--- config.mk ---
export PLATFORM = asap7
export DESIGN_NAME = dmem_access_ctrl
export DESIGN_NICKNAME = d
export VERILOG_FILES = /design/src/rtl/dmem_access_ctrl.sv
export SDC_FILE = /design/constraint.sdc
export NUM_CORES = 1
export LEC_CHECK = 0
export BUFFER_PORTS_ARGS = -buffer_cell BUFx2_ASAP7_75t_R
export CAP_MARGIN = 25
export CELL_PAD_IN_SITES_DETAIL_PLACEMENT = 1
export CELL_PAD_IN_SITES_GLOBAL_PLACEMENT = 1
export CORE_ASPECT_RATIO = 2
export CORE_MARGIN = 2
export CORE_UTILIZATION = 36
export CORNER = TC
export DETAILED_ROUTE_END_ITERATION = 10
export GPL_ROUTABILITY_DRIVEN = 1
export GPL_TIMING_DRIVEN = 0
export HOLD_SLACK_MARGIN = 15.0
export PLACE_DENSITY_LB_ADDON = 0.1
export SLEW_MARGIN = 20
export SYNTH_ARGS = -nofsm -noshare
export SYNTH_HDL_FRONTEND = slang
export SYNTH_SLANG_ARGS = --single-unit
--- constraint.sdc ---
# times in ps, capacitances in fF
create_clock -name clk -period 250 [get_ports clk]
set_clock_uncertainty 20 [all_clocks]
set_input_delay 0 -clock clk [delete_from_list [all_inputs] [get_ports clk]]
set_output_delay 0 -clock clk [all_outputs]
set_load 10 [all_outputs]
--- src/rtl/dmem_access_ctrl.sv ---
`default_nettype none
// ============================================================================
// Module   : dmem_access_ctrl
// Brief    : MEM-stage data-memory access controller. Issues a req/ready
//            handshake with byte enables and lane-replicated store data,
//            right-aligns returned load data, stalls the pipeline until the
//            access completes, and aborts with bus_err on timeout.
//            Optional feature macro: MISALIGN_TRAP_EN (trap misaligned
//            accesses instead of forcing natural alignment).
// Revision : 1.0 - initial release
// ============================================================================
module dmem_access_ctrl #(
  parameter int TIMEOUT_CYCLES = 255
) (
  input  logic        clk,
  input  logic        rst_n,
  input  logic        mem_read,
  input  logic        mem_write,
  input  logic        flush,
  input  logic [31:0] addr,
  input  logic [31:0] store_data,
  input  logic [1:0]  store_sel,
  input  logic [2:0]  load_sel,
  output logic        dmem_req,
  output logic        dmem_we,
  output logic [31:0] dmem_addr,
  output logic [3:0]  dmem_be,
  output logic [31:0] dmem_wdata,
  input  logic        dmem_ready,
  input  logic        dmem_rvalid,
  input  logic [31:0] dmem_rdata,
  output logic [31:0] Read_data_from_dmem,
  output logic [2:0]  load_sel_out,
  output logic        stall,
  output logic        mem_done,
  output logic        bus_err,
  output logic        misalign_exc
);

  // Counter is wide enough to hold TIMEOUT_CYCLES+1 without wrapping.
  localparam int            CW        = $clog2(TIMEOUT_CYCLES + 2);
  localparam logic [CW-1:0] c_TIMEOUT = CW'(TIMEOUT_CYCLES);

  typedef enum logic [1:0] {
    S_IDLE    = 2'd0,
    S_REQ     = 2'd1,
    S_WAIT_RD = 2'd2,
    S_DONE    = 2'd3
  } state_t;

  state_t        r_state;
  logic [CW-1:0] r_cnt;
  logic          r_we;
  logic [31:0]   r_addr;
  logic [3:0]    r_be;
  logic [31:0]   r_wdata;
  logic [2:0]    r_load_sel;
  logic [1:0]    r_off;
  logic [31:0]   r_rdata;
  logic [2:0]    r_load_sel_out;
  logic          r_bus_err;

  logic [1:0]    w_size;      // 0 byte, 1 half, 2 word
  logic [1:0]    w_off;
  logic [3:0]    w_be;
  logic [31:0]   w_wdata;
  logic          w_misaligned;
  logic          w_access;
  logic          w_start;
  logic [CW-1:0] w_cnt_next;
  logic          w_timeout;

  // Access size: loads take it from load_sel, stores from store_sel.
  always_comb begin
    w_size = 2'd0;
    if (mem_read) begin
      w_size = load_sel[2] ? 2'd2 : (load_sel[0] ? 2'd1 : 2'd0);
    end else begin
      w_size = store_sel[1] ? 2'd2 : (store_sel[0] ? 2'd1 : 2'd0);
    end
  end

  // Lane offset, byte enables and replicated write data; half/word offsets
  // are forced to natural alignment (trapped accesses never issue anyway).
  always_comb begin
    w_off   = addr[1:0];
    w_be    = 4'b0001 << addr[1:0];
    w_wdata = {4{store_data[7:0]}};
    case (w_size)
      2'd1: begin
        w_off   = {addr[1], 1'b0};
        w_be    = 4'b0011 << {addr[1], 1'b0};
        w_wdata = {2{store_data[15:0]}};
      end
      2'd2: begin
        w_off   = 2'b00;
        w_be    = 4'b1111;
        w_wdata = store_data;
      end
      default: ;
    endcase
  end

  assign w_access = (mem_read | mem_write) & ~flush;

`ifdef MISALIGN_TRAP_EN
  assign w_misaligned = ((w_size == 2'd1) & addr[0]) | ((w_size == 2'd2) & (addr[1:0] != 2'b00));
  assign misalign_exc = rst_n & (r_state == S_IDLE) & w_access & w_misaligned;
`else
  assign w_misaligned = 1'b0;
  assign misalign_exc = 1'b0;
`endif

  assign w_start    = (r_state == S_IDLE) & w_access & ~w_misaligned;
  assign w_cnt_next = r_cnt + 1'b1;
  assign w_timeout  = (TIMEOUT_CYCLES != 0) && (w_cnt_next >= c_TIMEOUT);

  // Stall upstream while an access is starting or outstanding; never in reset.
  always_comb begin
    stall = 1'b0;
    if (rst_n) begin
      case (r_state)
        S_IDLE:           stall = w_start;
        S_REQ, S_WAIT_RD: stall = 1'b1;
        default:          stall = 1'b0;
      endcase
    end
  end

  // Request is withdrawn combinationally on flush so a killed access can
  // never be accepted in the same cycle.
  assign dmem_req            = rst_n & (r_state == S_REQ) & ~flush;
  assign dmem_we             = r_we;
  assign dmem_addr           = {r_addr[31:2], 2'b00};
  assign dmem_be             = r_be;
  assign dmem_wdata          = r_wdata;
  assign Read_data_from_dmem = r_rdata;
  assign load_sel_out        = r_load_sel_out;
  assign mem_done            = (r_state == S_DONE);
  assign bus_err             = r_bus_err;

  // Access FSM: capture the request, handshake, collect read data or time out.
  always_ff @(posedge clk) begin
    if (!rst_n) begin
      r_state        <= S_IDLE;
      r_cnt          <= '0;
      r_we           <= 1'b0;
      r_addr         <= '0;
      r_be           <= '0;
      r_wdata        <= '0;
      r_load_sel     <= '0;
      r_off          <= '0;
      r_rdata        <= '0;
      r_load_sel_out <= '0;
      r_bus_err      <= 1'b0;
    end else begin
      r_bus_err <= 1'b0;
      case (r_state)
        S_IDLE: begin
          if (w_start) begin
            r_we       <= mem_write;
            r_addr     <= addr;
            r_be       <= w_be;
            r_wdata    <= w_wdata;
            r_load_sel <= load_sel;
            r_off      <= w_off;
            r_cnt      <= '0;
            r_state    <= S_REQ;
          end
        end
        S_REQ: begin
          r_cnt <= w_cnt_next;
          if (flush) begin
            r_state <= S_IDLE;
          end else if (dmem_ready) begin
            r_state <= r_we ? S_DONE : S_WAIT_RD;
          end else if (w_timeout) begin
            r_state   <= S_DONE;
            r_bus_err <= 1'b1;
            if (!r_we) begin
              r_rdata        <= '0;
              r_load_sel_out <= r_load_sel;
            end
          end
        end
        S_WAIT_RD: begin
          r_cnt <= w_cnt_next;
          if (dmem_rvalid) begin
            r_rdata        <= dmem_rdata >> {r_off, 3'b000};
            r_load_sel_out <= r_load_sel;
            r_state        <= S_DONE;
          end else if (w_timeout) begin
            r_rdata        <= '0;
            r_load_sel_out <= r_load_sel;
            r_bus_err      <= 1'b1;
            r_state        <= S_DONE;
          end
        end
        S_DONE: begin
          r_state <= S_IDLE;
        end
        default: r_state <= S_IDLE;
      endcase
    end
  end

endmodule
`default_nettype wire

==> results of run 1 <==
## through the flow
step / util / setup slack, ps / TNS (ps) / instance area [um^2] / hold WS (ps)
after floorplan: - / -42.8 / -1338 / 89.5 / -13.0
after global placement: 0.455 / -74.1 / -3650 / 110 / 6.72
after detailed placement: 0.455 / -76.6 / -3864 / 110 / 8.39
after CTS: 0.562 / -45.4 / -3436 / 135 / -53.4
after global routing: 0.637 / -54.0 / -4550 / 153 / 14.2
final: 0.637 / -48.6 / -4249 / 153 / 15.8
## cells in the final DEF, fill, tap and decap left out, types with 3 or more instances in the layout
cell type / n
OR3x1: 7
OR4x1: 3
BUFx6f: 16
AO32x1: 9
OA211x2: 70
OR2x2: 36
AO21x1: 45
OAI21x1: 4
BUFx3: 20
AND2x2: 47
BUFx2: 706
AO31x2: 3
OA31x2: 11
OA21x2: 57
AND3x1: 10
INVx2: 3
NOR2x1: 4
INVx1: 120
INVx3: 4
NAND2x1: 25
AOI21x1: 3
BUFx4f: 12
BUFx16f: 16
AO211x2: 8
TIELOx1: 3
AOI221x1: 6
DFFHQNx1: 116
AO32x2: 24
AO22x1: 8
DFFHQNx2: 3
## repair_timing
item | 4_1_cts | 5_1_grt
hold buffers | 226 | 236
setup endpoints to repair | 122 | 121
cloned | 0 | 1
setup buffers | 16 | 9
pin swaps | 8 | 16
endpoints found under the hold margin | 119 | 99
resized for setup | 28 | 4
## cell type report
cell class                      count  area [um^2]
Inverter                          123         5.42
Tie cell                            3        0.131
Tap cell                          162         4.72
Multi-Input combinational cell    399         44.6
Buffer                             52         5.02
Fill cell                        2056         87.5
Sequential cell                   119         34.7
Clock buffer                       26         6.63
Timing Repair Buffer              697         51.8
Clock inverter                      5        0.394
## cell families after synthesis
logic type / Yosys count
AO/OA/AOI/OAI: 254
buffers and inverters: 175
flip-flops: 119
AND/OR/NAND/NOR: 142
XOR/XNOR: 3
other: 1
## critical path, stage by stage, from the launching register on
cell	delay, ps
DFFHQNx1	58
OR5x1	50
OR3x1	38
AO222x2	57
BUFx6f	28
AO32x2	40
## worst min path at each step
stage | startpoint | endpoint | slack (ps) | cells past startpoint
3_3_place_gp | dmem_rdata[29] | Read_data_from_dmem[29] | 7 | 2
6_report | dmem_rdata[27] | Read_data_from_dmem[27] | 16 | 7
5_1_grt | dmem_rdata[27] | Read_data_from_dmem[27] | 14 | 7
4_1_cts | store_data[25] | dmem_wdata[25] | -53 | 3
2_1_floorplan | dmem_rdata[29] | Read_data_from_dmem[29] | -13 | 1
3_5_place_dp | dmem_rdata[29] | Read_data_from_dmem[29] | 8 | 2
## power by group through the flow
stage	combinational, mW	sequential [mW]	clock [mW]
floorplan	0.337	0.647	0
global placement	0.442	0.648	0
detailed placement	0.445	0.649	0
CTS	0.522	0.635	0.837
global route	0.628	0.638	0.855
finish	0.613	0.637	0.834
## per-layer routing
layer / GRT usage / vias up
M2: 0.169 / 5778
M4: 0.0597 / 175
M6: 0 / 0
M7: 0 / -
M1: - / 3832
M5: 0.0414 / 2
M3: 0.240 / 817
## flip-flops by register name, summed over array words and instances (netlist names)
signal and cells:
Read_data_from_dmem 32, dmem_be 4, r_cnt 9, dmem_wdata 32, r_state 2, r_addr 30, bus_err 1, load_sel_out 3
r_off 2, r_load_sel 3, dmem_we 1
==> out/results.txt, run 1 <==
DR vias = 10,600
Fmax = 3350 MHz
Synth Flop Type = DFFHQNx1
nets@finish = 1,520
Total GRT Usage = 0.105
Non-Filler Instances = 1,586
gpl congestion = 0.568
share of the synthesized area in the top cell type = 0.393
drc violations = 0
r2r endpoint = Read_data_from_dmem[24]
sequential share of the synthesized area = 0.393
failing checks = setup timing
final total power = 2.08 mW
VDD IR max = 0.00893 V
critical path capture point type = flop
HPWL after detailed placement = 2.51 mm
fin. max-slew vios = 0
DR iter-0 viols = 114
WL M2 = 1.34 mm
worst r2r path cells = 5
largest family of logic cells by synthesized area = compound AO/OA/AOI/OAI gates
vias in the first global route = 8,888
largest area contributor in the netlist = DFFHQNx1
core footprint = 241 um^2
pin count of the biggest net entering global routing = 17
fraction of registers with async set/reset = 0
Worst EP arrival = 348 ps
top-count cell post-synth = INVx1
Post-synth top cells = 123 x INVx1, 119 x DFFHQNx1, 70 x OA211x2
Worst-path clk slew = 12 ps
total gr overflow = 0
Netlist cell types = 33
outcome = complete, but fails checks
Crit Reg-Reg Startpoint = r_cnt[5]
synthesized netlist cell count = 694
worst skew pair latency = 80 ps
FF-to-FF setup slack = -49 ps
type of the worst min-delay path = input pin to flop
pwr dens = 13,600 nW/um^2
num rows = 81
Detailed Route WL = 4.59 mm
switching share of power = 0.301
Die Span X = 15.1 um
xor-xnor portion of the synthesized cell area = 0.00544
WS Path Type = flop to flop
Clk pwr share = 0.400
Worst EP required = 299 ps
Slew @ Worst Pin = 86.2 ps
Worst Setup SP = r_cnt[5]
Root Buffer = BUFx8
compound-gate portion of the synthesized area = 0.352
simple-gate area share of the yosys netlist = 0.143
post-route clock period utilization = 1.19
I/O pin total = 217
die height = 26.2 um
adder-cell share of the synthesized area = 0
Seq cells post-synth = 119
I/O Buffers = 212
Int Pwr = 1.46 mW
post-route ant nets = 0
area grow syn2layout = 73.5%
Logic pwr share = 0.294
share of cells above drive strength 1 = 0.739
worst-path fanout max = 10
Slew Limit Headroom = 0.731
ranking of synthesized cells by area = DFFHQNx1 39%, OA211x2 9.2%, OA21x2 6.6%
max cap viols = 0
final hold viol count = 0
CTS tree = built
synthesized cell area = 88.4 um^2
H-tree depth = 4
Die Footprint = 394 um^2
Yosys Warn Count = 1
first-pass GRT wire length = 5.10 mm
Antenna diodes = 0
Mean Syn Cell Area = 0.127 um^2
vias per cell = 6.69
final setup vio count = 122
WL per Instance = 2.89 um
fin crit period = 299 ps
M4 Routed Length = 498 um
number of buffers created by CTS = 17
drt first pass iters = 4
worst setup path endpoint = Read_data_from_dmem[24]
Seq pwr share = 0.306
M3 wire length = 2.50 mm
maximum clock path buffer count = 2
RSZ-0062 raised after global routing = true
Starting Density = 0.367
Startpoint Class = flop
Worst Setup Slack, final = -48.6 ps
Psw = 0.627 mW
placed cell count = 1,070
CTS Sinks = 119
Pleak = 148 nW
Note: power is estimated with default switching activity, not from simulation.
==> run 2, diff against run 1 <==
==> constraint.sdc (replaced) <==
# times in ps, capacitances in fF
create_clock -name clk -period 250 [get_ports clk]
set_clock_uncertainty 20 [all_clocks]
set_input_delay 0 -clock clk [delete_from_list [all_inputs] [get_ports clk]]
set_output_delay 0 -clock clk [all_outputs]
set_load 5 [all_outputs]
==> run 2 against run 1 <==
Compared with the run above:
- the run still ends with setup timing unresolved
- total power increased by 1.0%
- via count decreased by 0.92%
- final area increased by 4.1%
- register-to-register slack got worse by 3 ps
==> out/results.txt, run 2 (synthesized netlist as in run 1, its figures left out) <==
outcome = complete, but fails checks (unchanged)
failing checks = setup timing (unchanged)
number of buffers created by CTS = 17 (unchanged)
WHS = 16.1 ps (was 15.8 ps)
pwr dens = 13,200 nW/um^2 (was 13,600 nW/um^2)
WS Path Type = flop to flop (unchanged)
final setup vio count = 122 (unchanged)
VDD IR max = 0.0116 V (was 0.00893 V)
fin crit period = 302 ps (was 299 ps)
I/O pin total = 217 (unchanged)
worst skew pair latency = 79 ps (was 80 ps)
Root Buffer = BUFx8 (unchanged)
first-pass GRT wire length = 5.19 mm (was 5.10 mm)
max cap viols = 0 (unchanged)
Detailed Route WL = 4.67 mm (was 4.59 mm)
Fmax = 3310 MHz (was 3350 MHz)
M3 wire length = 2.60 mm (was 2.50 mm)
vias per cell = 6.55 (was 6.69)
Slew Limit Headroom = 0.728 (was 0.731)
gpl congestion = 0.562 (was 0.568)
die height = 26.2 um (unchanged)
Worst EP required = 299 ps (about the same)
drt first pass iters = 4 (unchanged)
I/O Buffers = 212 (unchanged)
critical path capture point type = flop (unchanged)
HPWL after detailed placement = 2.54 mm (was 2.51 mm)
Worst-path clk slew = 13 ps (was 12 ps)
vias in the first global route = 9,058 (was 8,888)
Antenna diodes = 0 (unchanged)
Die Footprint = 394 um^2 (unchanged)
WL M2 = 1.29 mm (was 1.34 mm)
nets@finish = 1,537 (was 1,520)
RSZ-0062 raised after global routing = true (unchanged)
maximum clock path buffer count = 2 (unchanged)
pin count of the biggest net entering global routing = 17 (unchanged)
Starting Density = 0.367 (unchanged)
most frequent cells in the layout = 706 x BUFx2, 121 x INVx1, 116 x DFFHQNx1 (was 706 x BUFx2, 120 x INVx1, 116 x DFFHQNx1)
type of the worst min-delay path = input pin to flop (unchanged)
Die Span X = 15.1 um (unchanged)
H-tree depth = 4 (unchanged)
final hold viol count = 0 (unchanged)
core footprint = 241 um^2 (unchanged)
final total power = 2.10 mW (was 2.08 mW)
Pleak = 159 nW (was 148 nW)
share of cells above drive strength 1 = 0.757 (was 0.739)
post-route clock period utilization = 1.21 (was 1.19)
DR iter-0 viols = 192 (was 114)
post-route ant nets = 0 (unchanged)
worst-path fanout max = 10 (unchanged)
commonest non-fill, non-tap cell in the layout = BUFx2 (unchanged)
Non-Filler Instances = 1,604 (was 1,586)
Slew @ Worst Pin = 87.2 ps (was 86.2 ps)
WL per Instance = 2.91 um (was 2.89 um)
Worst Setup Slack, final = -52.1 ps (was -48.6 ps)
Worst EP arrival = 351 ps (was 348 ps)
total gr overflow = 0 (unchanged)
CTS tree = built (unchanged)
drc violations = 0 (unchanged)
Total GRT Usage = 0.107 (was 0.105)
fin. max-slew vios = 0 (unchanged)
setup TNS = -4350 ps (was -4249 ps)
placed cell count = 1,070 (unchanged)
area grow syn2layout = 80.7% (was 73.5%)
num rows = 81 (unchanged)
M4 Routed Length = 466 um (was 498 um)
Startpoint Class = flop (unchanged)
DR vias = 10,500 (was 10,600)
CTS Sinks = 119 (unchanged)
-- run 2: per-layer routing --
layer	vias to the layer above	part of all wire	GRT usage
M1	3867	-	-
M2	5649	0.28	0.168
M3	796	0.56	0.255
M4	190	0.10	0.0547
M5	2	0.065	0.0376
M6	2	0	0
M7	-	0.0015	0
-- run 2: what timing repair did --
action                                  CTS  global route
endpoints found under the setup margin  122           121
gates cloned                             11             1
pin swaps                                51            24
setup buffers                            22             6
hold buffers                            228           236
endpoints found under the hold margin   119            98
gates resized for setup                  92            16
-- run 2: worst paths after layout --
| kind | from | slack, ps | cells past startpoint | end |
|---|---|---|---|---|
| hold / removal | rst_n | 16 | 6 | bus_err |
| setup reg to reg | r_state[1] | -52 | 6 | Read_data_from_dmem[28] |
| hold reg to reg | r_cnt[5] | 42 | 1 | r_cnt[5] |
| setup / recovery | r_state[1] | -52 | 6 | Read_data_from_dmem[28] |
-- run 2: critical path, cell delays in order (launching register included) --
cell,delay [ps]
DFFHQNx2,64
BUFx6f,27
INVx6,8
OR5x1,46
AO222x2,55
BUFx6f,27
AO32x2,40
-- run 2: cell type report --
class,count,area [um^2]
buffer,52,6.30
clock buffer,22,6.34
clock inverter,10,1.40
fill,2051,81.2
inverter,123,5.47
multi-input combinational,399,45.8
sequential,119,34.7
tap,162,4.72
tie,3,0.131
timing repair buffer,714,54.9
-- run 2: report_power, final --
part	internal, mW	total, mW	switching, mW
Clock	0.558	0.872	0.314
Sequential	0.618	0.640	0.0224
Combinational	0.315	0.592	0.277
-- run 2: stage by stage --
stage               utilization  instance area [um^2]  setup WS [ps]
floorplan                     -                  89.6          -42.7
global placement          0.456                   110          -58.0
detailed placement        0.456                   110          -60.2
CTS                       0.588                   142          -53.4
global route              0.663                   160          -57.2
finish                    0.663                   160          -52.1
==> run 3, diff against run 2 <==
--- a/config.mk
+++ b/config.mk
@@ -5,13 +5,15 @@
 export SDC_FILE = /design/constraint.sdc
 export NUM_CORES = 1
 export LEC_CHECK = 0
+export ABC_AREA = 1
+export ABC_CLOCK_PERIOD_IN_PS = 250
 export BUFFER_PORTS_ARGS = -buffer_cell BUFx2_ASAP7_75t_R
 export CAP_MARGIN = 25
 export CELL_PAD_IN_SITES_DETAIL_PLACEMENT = 1
 export CELL_PAD_IN_SITES_GLOBAL_PLACEMENT = 1
 export CORE_ASPECT_RATIO = 2
 export CORE_MARGIN = 2
-export CORE_UTILIZATION = 36
+export CORE_UTILIZATION = 37
 export CORNER = TC
 export DETAILED_ROUTE_END_ITERATION = 10
 export GPL_ROUTABILITY_DRIVEN = 1
==> run 3 against run 2 <==
Compared with the run above:
- non-clock buffer count grew 80
- sequential share of layout area decreased by 1.3 points
- highest routed layer is now M5
- critical path depth increased by 3
- synthesized cell count up 6.2%
- routed wire length up 2.1%
- final cell count grew 7.6%
- largest power group unchanged
- the run ends with hold timing, setup timing unresolved
==> out/results.txt, run 3 <==
CTS tree = built (unchanged)
Worst EP required = 290 ps (was 299 ps)
DR iter-0 viols = 119 (was 192)
CTS Sinks = 119 (unchanged)
Non-Filler Instances = 1,726 (was 1,604)
area grow syn2layout = 81.9% (was 80.7%)
final hold viol count = 3 (was 0)
outcome = complete, but fails checks (unchanged)
Crit Reg-Reg Startpoint = r_cnt[0] (was r_state[1])
drt first pass iters = 4 (unchanged)
Netlist cell types = 34 (was 33)
post-route clock period utilization = 1.27 (was 1.21)
Fill cells = 2,159 (was 2,051)
ranking of synthesized cells by area = DFFHQNx1 37%, OA21x2 12%, AOI21x1 7.8% (was DFFHQNx1 39%, OA211x2 9.2%, OA21x2 6.6%)
I/O Buffers = 212 (unchanged)
first-pass GRT wire length = 5.30 mm (was 5.19 mm)
area of the multi-input gates = 48.0 um^2 (was 45.8 um^2)
most frequent cells in the layout = 780 x BUFx2, 138 x INVx1, 119 x DFFHQNx1 (was 706 x BUFx2, 121 x INVx1, 116 x DFFHQNx1)
M3 wire length = 2.53 mm (was 2.60 mm)
HPWL after detailed placement = 2.39 mm (was 2.54 mm)
vias in the first global route = 8,929 (was 9,058)
register area = 34.7 um^2 (about the same)
max cap viols = 0 (unchanged)
placed cell count = 1,115 (was 1,070)
worst skew pair latency = 79 ps (about the same)
vias per cell = 6.31 (was 6.55)
fin crit period = 317 ps (was 302 ps)
Slew @ Worst Pin = 94.5 ps (was 87.2 ps)
nets@finish = 1,657 (was 1,537)
core footprint = 246 um^2 (was 241 um^2)
die height = 26.5 um (was 26.2 um)
critical path capture point type = flop (unchanged)
fraction of registers with async set/reset = 0 (unchanged)
gpl congestion = 0.568 (was 0.562)
Die Span X = 15.2 um (was 15.1 um)
DR vias = 10,900 (was 10,500)
WS Path Type = flop to flop (unchanged)
WHS = -11.6 ps (was 16.1 ps)
commonest non-fill, non-tap cell in the layout = BUFx2 (unchanged)
largest area contributor in the netlist = DFFHQNx1 (unchanged)
share of cells above drive strength 1 = 0.666 (was 0.757)
total gr overflow = 0 (unchanged)
Yosys Warn Count = 1 (unchanged)
hold path startpoint = dmem_rdata[12] (was rst_n)
Root Buffer = BUFx8 (unchanged)
post-route ant nets = 0 (unchanged)
worst-path fanout max = 10 (unchanged)
pwr dens = 12,400 nW/um^2 (was 13,200 nW/um^2)
VDD IR max = 0.00950 V (was 0.0116 V)
Total GRT Usage = 0.108 (was 0.107)
Startpoint Class = flop (unchanged)
Detailed Route WL = 4.77 mm (was 4.67 mm)
Die Footprint = 403 um^2 (was 394 um^2)
WL M2 = 1.49 mm (was 1.29 mm)
setup TNS = -5739 ps (was -4350 ps)
number of buffers created by CTS = 17 (unchanged)
WL per Instance = 2.76 um (was 2.91 um)
synthesized cell area = 93.3 um^2 (was 88.4 um^2)
I/O pin total = 217 (unchanged)
maximum clock path buffer count = 2 (unchanged)
final total power = 2.10 mW (about the same)
top-count cell post-synth = INVx1 (unchanged)
Slew Limit Headroom = 0.705 (was 0.728)
Worst EP arrival = 358 ps (was 351 ps)
Fmax = 3150 MHz (was 3310 MHz)
final setup vio count = 121 (was 122)
Worst Setup Slack, final = -67.2 ps (was -52.1 ps)
num rows = 82 (was 81)
Starting Density = 0.379 (was 0.367)
type of the worst min-delay path = input pin to flop (unchanged)
Seq cells post-synth = 119 (unchanged)
synthesized netlist cell count = 737 (was 694)
share of the synthesized area in the top cell type = 0.372 (was 0.393)
failing checks = hold timing, setup timing (was setup timing)
Worst-path clk slew = 11 ps (was 13 ps)
sequential share of the synthesized area = 0.372 (was 0.393)
M4 Routed Length = 542 um (was 466 um)
Antenna diodes = 0 (unchanged)
drc violations = 0 (unchanged)
pin count of the biggest net entering global routing = 17 (unchanged)
Pleak = 168 nW (was 159 nW)
Mean Syn Cell Area = 0.127 um^2 (about the same)
post-place setup slack = -80.6 ps (was -60.2 ps)
Synth Flop Type = DFFHQNx1 (unchanged)
fin. max-slew vios = 0 (unchanged)
Post-synth top cells = 141 x INVx1, 119 x DFFHQNx1, 112 x OA21x2 (was 123 x INVx1, 119 x DFFHQNx1, 70 x OA211x2)
RSZ-0062 raised after global routing = true (unchanged)
Worst Setup SP = r_cnt[0] (was r_state[1])
H-tree depth = 4 (unchanged)
[run 3: worst paths after layout]
| check | slack (ps) | to | cells past startpoint |
|---|---|---|---|
| worst max-delay path | -67 | Read_data_from_dmem[9] | 9 |
| worst min-delay path | -12 | Read_data_from_dmem[4] | 6 |
| worst max register to register | -67 | Read_data_from_dmem[9] | 9 |
| worst min register to register | 44 | dmem_wdata[30] | 1 |
[run 3: area by class of cell]
| cell class | count | area share |
|---|---|---|
| timing repair buffer | 794 | 0.368 |
| tap | 164 | 0.0282 |
| multi-input combinational | 416 | 0.283 |
| buffer | 52 | 0.0385 |
| sequential | 119 | 0.204 |
| inverter | 146 | 0.0391 |
| tie | 3 | 0.000773 |
| clock inverter | 2 | 0.000859 |
| clock buffer | 30 | 0.0379 |
[run 3: per-stage QoR]
| step | utilization | hold WS (ps) | instance area, um^2 |
|---|---|---|---|
| after CTS | 0.602 | -55.5 | 148 |
| after floorplan | - | -10.1 | 93.5 |
| after global placement | 0.462 | 7.34 | 114 |
| final | 0.689 | -11.6 | 170 |
| after detailed placement | 0.462 | 7.56 | 114 |
| after global routing | 0.689 | -12.0 | 170 |
[run 3: metal layers]
metal  part of all wire  track usage
M7                    0            0
M5                0.043       0.0318
M3                 0.53        0.246
M6                    0            0
M2                 0.31        0.185
M4                 0.11       0.0599
[run 3: kinds of logic (layout without fill, tap and decap cells)]
| kind of cell | after synthesis | in the layout | share of synthesized area |
|---|---|---|---|
| AND/OR/NAND/NOR | 149 | 149 | 0.175 |
| buffers and inverters | 201 | 1024 | 0.121 |
| flip-flops | 119 | 119 | 0.372 |
| XOR/XNOR | 5 | 5 | 0.00891 |
| AO/OA/AOI/OAI | 262 | 262 | 0.323 |
| other | 1 | 3 | 0.000469 |
[run 3: timing repair]
item | CTS | global route
setup endpoints to repair | 121 | 121
resized for setup | 131 | 23
setup buffers | 33 | 13
hold endpoints to repair | 119 | 100
pin swaps | 26 | 26
cloned | 12 | 1
hold buffers | 242 | 288
[run 3: power by group]
part | switching [mW] | leakage, nW | internal (mW)
Sequential | 0.0220 | 26.5 | 0.625
Clock | 0.279 | 9.74 | 0.517
Combinational | 0.317 | 132 | 0.337
[run 3: critical path, cell delays in order (launching register included)]
cell	delay (ps)
DFFHQNx1	69
NOR2x2	30
NAND3x1	34
XOR2x1	29
NOR2x1	16
OAI21x1	15
BUFx6f	26
BUFx12f	23
NAND3x1	13
AOI21x1	15
